$ cat src/rtl/alu_seq.sv
// Sequential ALU with valid/ready handshakes, a registered result and status flags.
// MUL runs as an iterative shift-add over WIDTH cycles and stalls the input side meanwhile.
`timescale 1ns/1ps
module alu_seq #(
  parameter int WIDTH      = 32,
  parameter bit ENABLE_MUL = 1'b1
) (
  input  logic             clk,
  input  logic             rst,
  input  logic             in_valid,
  output logic             in_ready,
  input  logic [3:0]       in_op,
  input  logic [WIDTH-1:0] in_1,
  input  logic [WIDTH-1:0] in_2,
  output logic             out_valid,
  input  logic             out_ready,
  output logic [WIDTH-1:0] out_result,
  output logic [4:0]       out_flags
);

  localparam int SHW = $clog2(WIDTH);
  localparam logic [SHW-1:0] CNT_LAST = SHW'(WIDTH - 1);

  typedef enum logic {IDLE, MUL} state_t;

  state_t                 state;
  logic [SHW-1:0]         cnt;
  logic [WIDTH-1:0]       acc;
  logic [WIDTH-1:0]       mul_a;
  logic [WIDTH-1:0]       mul_b;

  logic signed [WIDTH-1:0] a_s;
  logic signed [WIDTH-1:0] b_s;
  logic [SHW-1:0]          sh;
  logic [WIDTH:0]          sum_c;
  logic [WIDTH:0]          diff_c;
  logic [WIDTH-1:0]        res_c;
  logic                    carry_c;
  logic                    ovf_c;
  logic                    err_c;
  logic                    is_mul;
  logic [WIDTH-1:0]        acc_next;

  // Flag vector layout: {err, neg, zero, carry, ovf}
  function automatic logic [4:0] pack_flags(input logic [WIDTH-1:0] r, input logic err,
                                            input logic carry, input logic ovf);
    return {err, r[WIDTH-1], (r == '0), carry, ovf};
  endfunction

  assign in_ready = (state == IDLE) && (!out_valid || out_ready);
  assign is_mul   = ENABLE_MUL && (in_op == 4'd10);

  // Stage p0: single-cycle evaluation straight from the operand inputs
  always_comb begin
    a_s     = in_1;
    b_s     = in_2;
    sh      = in_2[SHW-1:0];
    sum_c   = {1'b0, in_1} + {1'b0, in_2};
    diff_c  = {1'b0, in_1} - {1'b0, in_2};
    res_c   = '0;
    carry_c = 1'b0;
    ovf_c   = 1'b0;
    err_c   = 1'b0;
    case (in_op)
      4'd0: begin
        res_c   = sum_c[WIDTH-1:0];
        carry_c = sum_c[WIDTH];
        ovf_c   = (a_s[WIDTH-1] == b_s[WIDTH-1]) && (res_c[WIDTH-1] != a_s[WIDTH-1]);
      end
      4'd1: begin
        res_c   = diff_c[WIDTH-1:0];
        carry_c = diff_c[WIDTH];
        ovf_c   = (a_s[WIDTH-1] != b_s[WIDTH-1]) && (res_c[WIDTH-1] != a_s[WIDTH-1]);
      end
      4'd2: res_c = in_1 & in_2;
      4'd3: res_c = in_1 | in_2;
      4'd4: res_c = in_1 ^ in_2;
      4'd5: res_c = $unsigned(a_s >>> sh);
      4'd6: res_c = in_1 >> sh;
      4'd7: res_c = in_1 << sh;
      4'd8: res_c = {{(WIDTH-1){1'b0}}, (a_s < b_s)};
      4'd9: res_c = {{(WIDTH-1){1'b0}}, (in_1 < in_2)};
      // MUL results come from the iterative path; this only flags it when disabled
      4'd10: err_c = !ENABLE_MUL;
      default: err_c = 1'b1;
    endcase
  end

  assign acc_next = acc + (mul_b[cnt] ? (mul_a << cnt) : '0);

  // Stage p1: result register, handshake control and multiplier iteration
  always_ff @(posedge clk) begin
    if (rst) begin
      state      <= IDLE;
      out_valid  <= 1'b0;
      out_result <= '0;
      out_flags  <= '0;
      cnt        <= '0;
      acc        <= '0;
    end else begin
      if (out_valid && out_ready) begin
        out_valid <= 1'b0;
      end
      case (state)
        IDLE: begin
          if (in_valid && in_ready) begin
            if (is_mul) begin
              mul_a <= in_1;
              mul_b <= in_2;
              acc   <= '0;
              cnt   <= '0;
              state <= MUL;
            end else begin
              out_result <= res_c;
              out_flags  <= pack_flags(res_c, err_c, carry_c, ovf_c);
              out_valid  <= 1'b1;
            end
          end
        end
        MUL: begin
          cnt <= cnt + 1'b1;
          if (cnt == CNT_LAST) begin
            out_result <= acc_next;
            out_flags  <= pack_flags(acc_next, 1'b0, 1'b0, 1'b0);
            out_valid  <= 1'b1;
            state      <= IDLE;
          end else begin
            acc <= acc_next;
          end
        end
        default: state <= IDLE;
      endcase
    end
  end

endmodule

$ cat config.mk
export PLATFORM = ihp-sg13g2
export DESIGN_NAME = alu_seq
export DESIGN_NICKNAME = d
export VERILOG_FILES = /design/src/rtl/alu_seq.sv
export SDC_FILE = /design/constraint.sdc
export NUM_CORES = 1
export LEC_CHECK = 0
export ABC_AREA = 1
export ABC_CLOCK_PERIOD_IN_PS = 5100
export BUFFER_PORTS_ARGS = -buffer_cell sg13g2_buf_4
export CORE_UTILIZATION = 60
export DETAILED_ROUTE_END_ITERATION = 12
export PLACE_DENSITY = 0.83
export SLEW_MARGIN = 15
export SYNTH_ARGS = -nofsm -noshare
export SYNTH_HDL_FRONTEND = slang
export SYNTH_SLANG_ARGS = --single-unit
$ cat constraint.sdc
create_clock -name clk -period 5.1 [get_ports clk]
set_clock_uncertainty 0.2 [all_clocks]
set_input_delay 1.02 -clock clk [delete_from_list [all_inputs] [get_ports clk]]
set_output_delay 1.02 -clock clk [all_outputs]
set_load 0.005 [all_outputs]
==> results of run 1 <==
[worst max-delay path: cells and delay by family]
| family | cells | cell delay (ns) |
|---|---|---|
| buffers and inverters | 4 | 0.44 |
| AO/OA/AOI/OAI | 6 | 0.60 |
| AND/OR/NAND/NOR | 25 | 2.56 |
[state kept, by name (all words and copies together) (netlist names)]
register / cells
out_flags: 5
out_result: 31
acc: 32
state: 1
mul_a: 32
mul_b: 32
cnt: 5
out_valid: 1
[final cells by class]
class	instances	share of cell area, %
inverters	291	4.89
tie cells	139	3.02
repair buffers	314	9.25
clock buffers	49	4.50
clock inverters	11	0.179
flip-flops and latches	139	20.4
multi-input cells	2115	57.8
[metal layers]
metal	up-vias	global-route usage (%)
Metal1	9578	-
Metal2	9377	40.8
Metal5	-	0
Metal3	1642	27.2
Metal4	93	2.88
[metrics by stage]
stage               instance area (sq um)  cells  hold WS (ns)  utilization [%]  power, uW
floorplan                           30700   2882        0.0658                -       2270
global placement                    31900   2998        0.0772             65.5       2530
detailed placement                  31900   2998        0.0833             65.5       2550
CTS                                 33400   3058        0.0917             68.7       3940
global route                        33400   3058         0.100             68.7       4110
finish                              33400   3058        0.0897             68.7       3980
[Yosys cell counts (5+ instances only)]
cell type,number,area (sq um)
a21o_1,12,152
a21oi_1,293,2660
a221oi_1,29,421
a22oi_1,59,640
and2_1,17,154
and3_1,8,102
buf_1,154,1120
buf_16,5,227
buf_2,20,181
buf_4,6,87.1
buf_8,13,307
dfrbpq_1,139,6810
inv_1,285,1550
mux2_1,69,1250
nand2_1,489,3550
nand2_2,90,980
nand2b_1,102,925
nand2b_2,12,174
nand3_1,190,1720
nand4_1,15,163
nor2_1,299,2170
nor2_2,10,109
nor2b_1,38,345
nor3_1,30,272
nor4_1,6,65.3
o21ai_1,286,2590
xnor2_1,35,508
xor2_1,11,160
[power by group through the flow]
stage | logic [uW] | clock network [uW] | registers [uW]
detailed placement | 861 | 0 | 1690
global route | 973 | 1450 | 1690
CTS | 868 | 1390 | 1680
finish | 900 | 1400 | 1680
global placement | 841 | 0 | 1690
floorplan | 602 | 0 | 1670
[how the worst min path moves through the flow]
stage | to | cells after the start
2_1_floorplan | mul_b[0]$_DFFE_PP_ | 2
3_3_place_gp | mul_b[2]$_DFFE_PP_ | 2
3_5_place_dp | mul_b[20]$_DFFE_PP_ | 2
4_1_cts | mul_b[20]$_DFFE_PP_ | 2
5_1_grt | mul_b[16]$_DFFE_PP_ | 2
6_report | mul_b[20]$_DFFE_PP_ | 2
[cell families after synthesis]
logic type      Yosys count  synth area share (%)
simple gates           1318                  36.7
compound gates          682                  21.9
buf+inv                 489                  12.0
flops                   139                  22.9
mux                      69                  4.22
xor+xnor                 46                  2.25
other cells               1                0.0244
==> impl_summary.txt, run 1 <==
----------------------------------------------------
[Power and ir drop]
  Share of total power in sequential cells ... 42.3%
  Internal power of the cells ... 2890 uW
  Switching part of the total power ... 27.4%
  Combinational fraction of design power ... 22.6%
  Static Leak ... 1.13 uW
  Net switching power ... 1090 uW
  Clock network fraction of design power ... 35.1%
  Power per standard cell area ... 119 nW/um^2
  Worst IR Drop VDD ... 13.5 mV

[Finish]
  Total area of sequential cells ... 6810 sq um
  Total number of nets in the final design ... 3,121
  Footprint of the multi-input gates ... 19,300 sq um
  Commonest non-fill, non-tap cells in the layout ... nand2_1, nor2_1, inv_1, a21oi_1, o21ai_1
  Layout Area Growth over Synthesis ... 12.6%
  Inserted Diodes ... 0
  Most common cell after layout, fill and taps aside ... nand2_1
  Layout filler cell count ... 2,548
  Share of cells above drive strength 1 ... 9.61%

[Floorplanning]
  # Taps ... 0
  Die Area ... 66,300 sq um
  Width of the die ... 257 um
  I/O pin count ... 111
  Num rows ... 58
  Area of the core ... 48,600 sq um
  Initial standard-cell utilization of the core ... 61.1%
  Overall die height ... 257 um

[Worst setup path]
  Worst Setup SP ... in_2[0]
  Reg2Reg Capture Point ... out_flags[2]$_SDFFE_PP0P_
  Data required, critical path ... 5.15 ns
  Timing endpoint of the critical path ... out_flags[2]$_SDFFE_PP0P_
  Arrival time at the worst endpoint ... 4.59 ns
  CP dominant cell by count ... nand3_1
  Critical register-to-register path startpoint ... cnt[0]$_SDFFE_PP0P_
  Worst reg2reg path depth ... 41
  Critical path type ... input pin to register
  Maximum net fanout on the critical path ... 8
  Minimum setup slack among reg-to-reg paths ... 0.58 ns
  Slowest cell on the critical path ... nor4_1
  Startpoint types ... input pin
  Maximum single-stage delay on the critical path ... 0.23 ns
  Capturing element type of the critical path ... register

[Timing]
  Unrepaired setup endpoints after global routing ... false
  Hold violation total from the final report ... 0
  Tightest Pin Transition ... 0.372 ns
  Max_slew headroom ... 85.1%
  Min Clock Period, post-route ... 4.54 ns
  Number of pins with negative max-slew slack in the final report ... 0
  Final Cycle Share ... 89.0%
  Final sum of negative setup slack ... 0 ns
  Fmax achieved ... 220 MHz
  Final WS setup ... 0.563 ns
  Number of setup violations in the final report ... 0
  Max-fanout violation count ... 1

[Run status]
  Violated checks ... max-fanout violations
  Outcome ... finished, violations left

[Placement]
  Pre-CTS setup slack ... 0.354 ns
  Routability Congestion ... 0.712
  Detail Placement HPWL ... 74,100 um
  # port buffers ... 110

[GRT]
  Largest net degree at the start of global routing ... 17
  First-pass GRT wire length ... 132,000 um
  Total congestion overflow ... 0
  Number of antenna violations at the first check in global routing ... 0
  Number of global-route vias before repair ... 18,900
  Total global-route track usage ... 17.3%

[Routing]
  Average detailed-routed wire length per instance ... 29.0 um
  Sum of routed wire segments on Metal2 ... 37,400 um
  Metal4 routed WL ... 12,100 um
  Number of nets still failing antenna checks after routing ... 0
  Remaining design rule violation count ... 0
  1st-iter DRT viols ... 2,122
  Metal3 wire length ... 38,500 um
  Final wirelength ... 88,700 um
  Via count ... 20,700
  Number of iterations in the first detailed-routing pass ... 5
  Average vias per placed instance ... 6.77
  Topmost layer with routed signal wires ... Metal5

[Clocking]
  H-tree depth ... 5
  Insertion delay to the later sink of the worst-skew pair ... 0.37 ns
  Worst-case clock buffer depth ... 3
  Cells resized by post-CTS repair ... 0
  Cts hold-fix bufs ... 0
  Clock transition at path regs ... 0.03 ns
  Clk Tree Root Cell ... buf_8
  Number of buffers inserted during clock tree synthesis ... 49
  Setup fix buffers added after clock tree synthesis ... 0
  Clock Sinks ... 139
  TritonCTS clock tree ... built

[Logic synthesis]
  Yosys warning total ... 1
  Ys flop type ... dfrbpq_1
  Netlist area before placement ... 29,700 sq um
  Post-synthesis area per instance ... 10.8 sq um
  Fraction of the yosys area taken by sequential cells ... 22.9%
  Cell count after synthesis ... 2,744
  Number of flip-flops and latches in the synthesized netlist ... 139
  Distinct cell type count after synthesis ... 37

[Job]
  Max-capacitance violation count ... 0

[Min path]
  Worst min-delay path category ... register to register
  Hold Crit Start ... mul_b[20]$_DFFE_PP_

----------------------------------------------------
(Power assumes the default switching activity.)
==> inputs of run 2 (changes only) <==
--- a/config.mk
+++ b/config.mk
@@ -6,7 +6,7 @@
 export NUM_CORES = 1
 export LEC_CHECK = 0
 export ABC_AREA = 1
-export ABC_CLOCK_PERIOD_IN_PS = 5100
+export ABC_CLOCK_PERIOD_IN_PS = 4800
 export BUFFER_PORTS_ARGS = -buffer_cell sg13g2_buf_4
 export CORE_UTILIZATION = 60
 export DETAILED_ROUTE_END_ITERATION = 12
==> constraint.sdc (replaced) <==
create_clock -name clk -period 4.8 [get_ports clk]
set_clock_uncertainty 0.2 [all_clocks]
set_input_delay 0.96 -clock clk [delete_from_list [all_inputs] [get_ports clk]]
set_output_delay 0.96 -clock clk [all_outputs]
set_load 0.005 [all_outputs]
==> run 2 against run 1 <==
Compared with the run above: the flow still finishes with violations (max-fanout violations); clock power grew 4%; sequential cell count unchanged; critical path depth increased by 3; non-clock buffer count grew 6; critical path type unchanged; largest cell class unchanged; largest power group unchanged.
==> impl_summary.txt, run 2 (same netlist as run 1, synthesis figures left out) <==
----------------------------------------------------
[Run status]
  Outcome ... finished, violations left
  Violated checks ... max-fanout violations

[Floorplanning]
  I/O pin count ... 111 (unchanged)
  Initial standard-cell utilization of the core ... 61.1% (unchanged)
  # Taps ... 0 (unchanged)
  Area of the core ... 48,600 sq um (unchanged)
  Width of the die ... 257 um (unchanged)
  Num rows ... 58 (unchanged)
  Die Area ... 66,300 sq um (unchanged)
  Overall die height ... 257 um (unchanged)

[Worst setup path]
  Arrival time at the worst endpoint ... 4.59 ns (about the same)
  Capturing element type of the critical path ... register
  WP buf/inv ... 1 (-3)
  Maximum net fanout on the critical path ... 8 (unchanged)
  Data required, critical path ... 4.85 ns (-0.30 ns)
  Slowest cell on the critical path ... nand3_1
  Startpoint types ... input pin
  Minimum setup slack among reg-to-reg paths ... 0.37 ns (-0.21 ns)
  CP dominant cell by count ... nand2_2
  Critical path type ... input pin to register
  Maximum single-stage delay on the critical path ... 0.23 ns (about the same)
  Kind of cell with the highest combined delay on the critical path ... simple AND/OR/NAND/NOR gates

[Job]
  Max-capacitance violation count ... 0 (unchanged)

[Routing]
  1st-iter DRT viols ... 2,459 (+16%)
  Average detailed-routed wire length per instance ... 29.1 um (+0.40%)
  Remaining design rule violation count ... 0 (unchanged)
  Average vias per placed instance ... 6.70 (-1.0%)
  Number of iterations in the first detailed-routing pass ... 5 (unchanged)
  Final wirelength ... 89,300 um (+0.59%)
  Number of nets still failing antenna checks after routing ... 0 (unchanged)
  Via count ... 20,500 (-0.83%)

[Placement]
  Pre-CTS setup slack ... 0.145 ns (-0.210 ns)
  Routability Congestion ... 0.726 (+2.0%)
  Detail Placement HPWL ... 74,600 um (+0.71%)
  # port buffers ... 110 (unchanged)

[Clocking]
  Number of buffers inserted during clock tree synthesis ... 49 (unchanged)
  Setup fix buffers added after clock tree synthesis ... 0 (unchanged)
  Cts hold-fix bufs ... 0 (unchanged)
  Cells resized by post-CTS repair ... 0 (unchanged)
  TritonCTS clock tree ... built
  Clk Tree Root Cell ... buf_8
  Worst-case clock buffer depth ... 3 (unchanged)
  Clock transition at path regs ... 0.03 ns (about the same)
  H-tree depth ... 5 (unchanged)
  Insertion delay to the later sink of the worst-skew pair ... 0.37 ns (about the same)
  Clock Sinks ... 139 (unchanged)

[Timing]
  Max-fanout violation count ... 1 (unchanged)
  Max_slew headroom ... 83.5% (-1.7 points)
  Min Clock Period, post-route ... 4.54 ns
  Worst Hold Slack ... 0.0912 ns (+0.00149 ns)
  Number of setup violations in the final report ... 0 (unchanged)
  Hold violation total from the final report ... 0 (unchanged)
  Tightest Pin Transition ... 0.414 ns (+0.0418 ns)
  Fmax achieved ... 220 MHz
  Final Cycle Share ... 94.6%
  Final WS setup ... 0.259 ns (-0.304 ns)
  Number of pins with negative max-slew slack in the final report ... 0 (unchanged)
  Unrepaired setup endpoints after global routing ... false
  Final sum of negative setup slack ... 0 ns (unchanged)

[GRT]
  Number of global-route vias before repair ... 18,900 (+0.058%)
  Total global-route track usage ... 17.4% (+0.032 points)
  Number of antenna violations at the first check in global routing ... 0 (unchanged)
  Total congestion overflow ... 0 (unchanged)
  Largest net degree at the start of global routing ... 17 (unchanged)
  First-pass GRT wire length ... 132,000 um (about the same)

[Finish]
  Total area of sequential cells ... 6810 sq um (unchanged)
  Layout filler cell count ... 2,622 (+2.9%)
  Most common cell after layout, fill and taps aside ... nand2_1
  Commonest non-fill, non-tap cells in the layout ... nand2_1, nor2_1, inv_1, a21oi_1, o21ai_1
  Total number of nets in the final design ... 3,127 (+0.19%)
  Top Registers ... acc: 32 flops, mul_a: 32 flops, mul_b: 32 flops
  Utilization of the core after routing ... 68.8% (+0.086 points)
  Share of cells above drive strength 1 ... 9.46% (-0.15 points)
  Layout Area Growth over Synthesis ... 12.7%
  Inserted Diodes ... 0 (unchanged)
  Footprint of the multi-input gates ... 19,300 sq um (unchanged)

[Power and ir drop]
  Static Leak ... 1.11 uW (-1.7%)
  Power per standard cell area ... 126 nW/um^2 (+5.6%)
  Worst IR Drop VDD ... 6.50 mV (-52%)

[Min path]
  Worst min-delay path category ... register to register

----------------------------------------------------
[run 2: cell types whose count changed in the layout (fill, tap and decap cells not counted), sizes merged]
| cell | previous run | this run |
|---|---|---|
| buf | 363 | 369 |
[run 2: report_power, final]
group	switching, uW	internal (uW)	total, uW
Clock	464	995	1460
Sequential	60.2	1730	1790
Combinational	614	346	960
[run 2: cell type report]
class                      count  area share, %
multi-input combinational   2115           57.7
sequential                   139           20.3
timing repair buffer         320           9.36
inverter                     291           4.88
clock buffer                  49           4.49
tie                          139           3.01
clock inverter                11          0.179
[run 2: worst register-to-register path: cells and delay by family (launching register included)]
| family | cells | stage delay, ns |
|---|---|---|
| XOR/XNOR | 2 | 0.42 |
| flip-flops | 1 | 0.24 |
| AND/OR/NAND/NOR | 33 | 2.87 |
| buffers and inverters | 3 | 0.47 |
| AO/OA/AOI/OAI | 1 | 0.08 |
[run 2: final timing paths]
path / depth (start not counted) / startpoint / end
worst max register to register: 39 / cnt[0]$_SDFFE_PP0P_ / out_flags[2]$_SDFFE_PP0P_
worst min register to register: 2 / mul_b[20]$_DFFE_PP_ / mul_b[20]$_DFFE_PP_
worst max-delay path: 38 / in_2[1] / out_flags[2]$_SDFFE_PP0P_
worst min-delay path: 2 / mul_b[20]$_DFFE_PP_ / mul_b[20]$_DFFE_PP_
[run 2: per-stage QoR]
step	power, uW	std cells	instance area [sq um]
floorplan	2410	2882	30700
global placement	2690	3004	31900
detailed placement	2710	3004	31900
CTS	4170	3064	33500
global route	4350	3064	33500
finish	4210	3064	33500
[run 2: routing by layer]
metal	track usage, %	vias to the layer above	part of all wire [%]	wire length (um)
Metal1	-	9597	-	-
Metal2	40.9	9272	43	38300
Metal3	26.8	1562	43	38300
Metal4	3.21	87	13	12000
Metal5	0.195	-	0.82	733
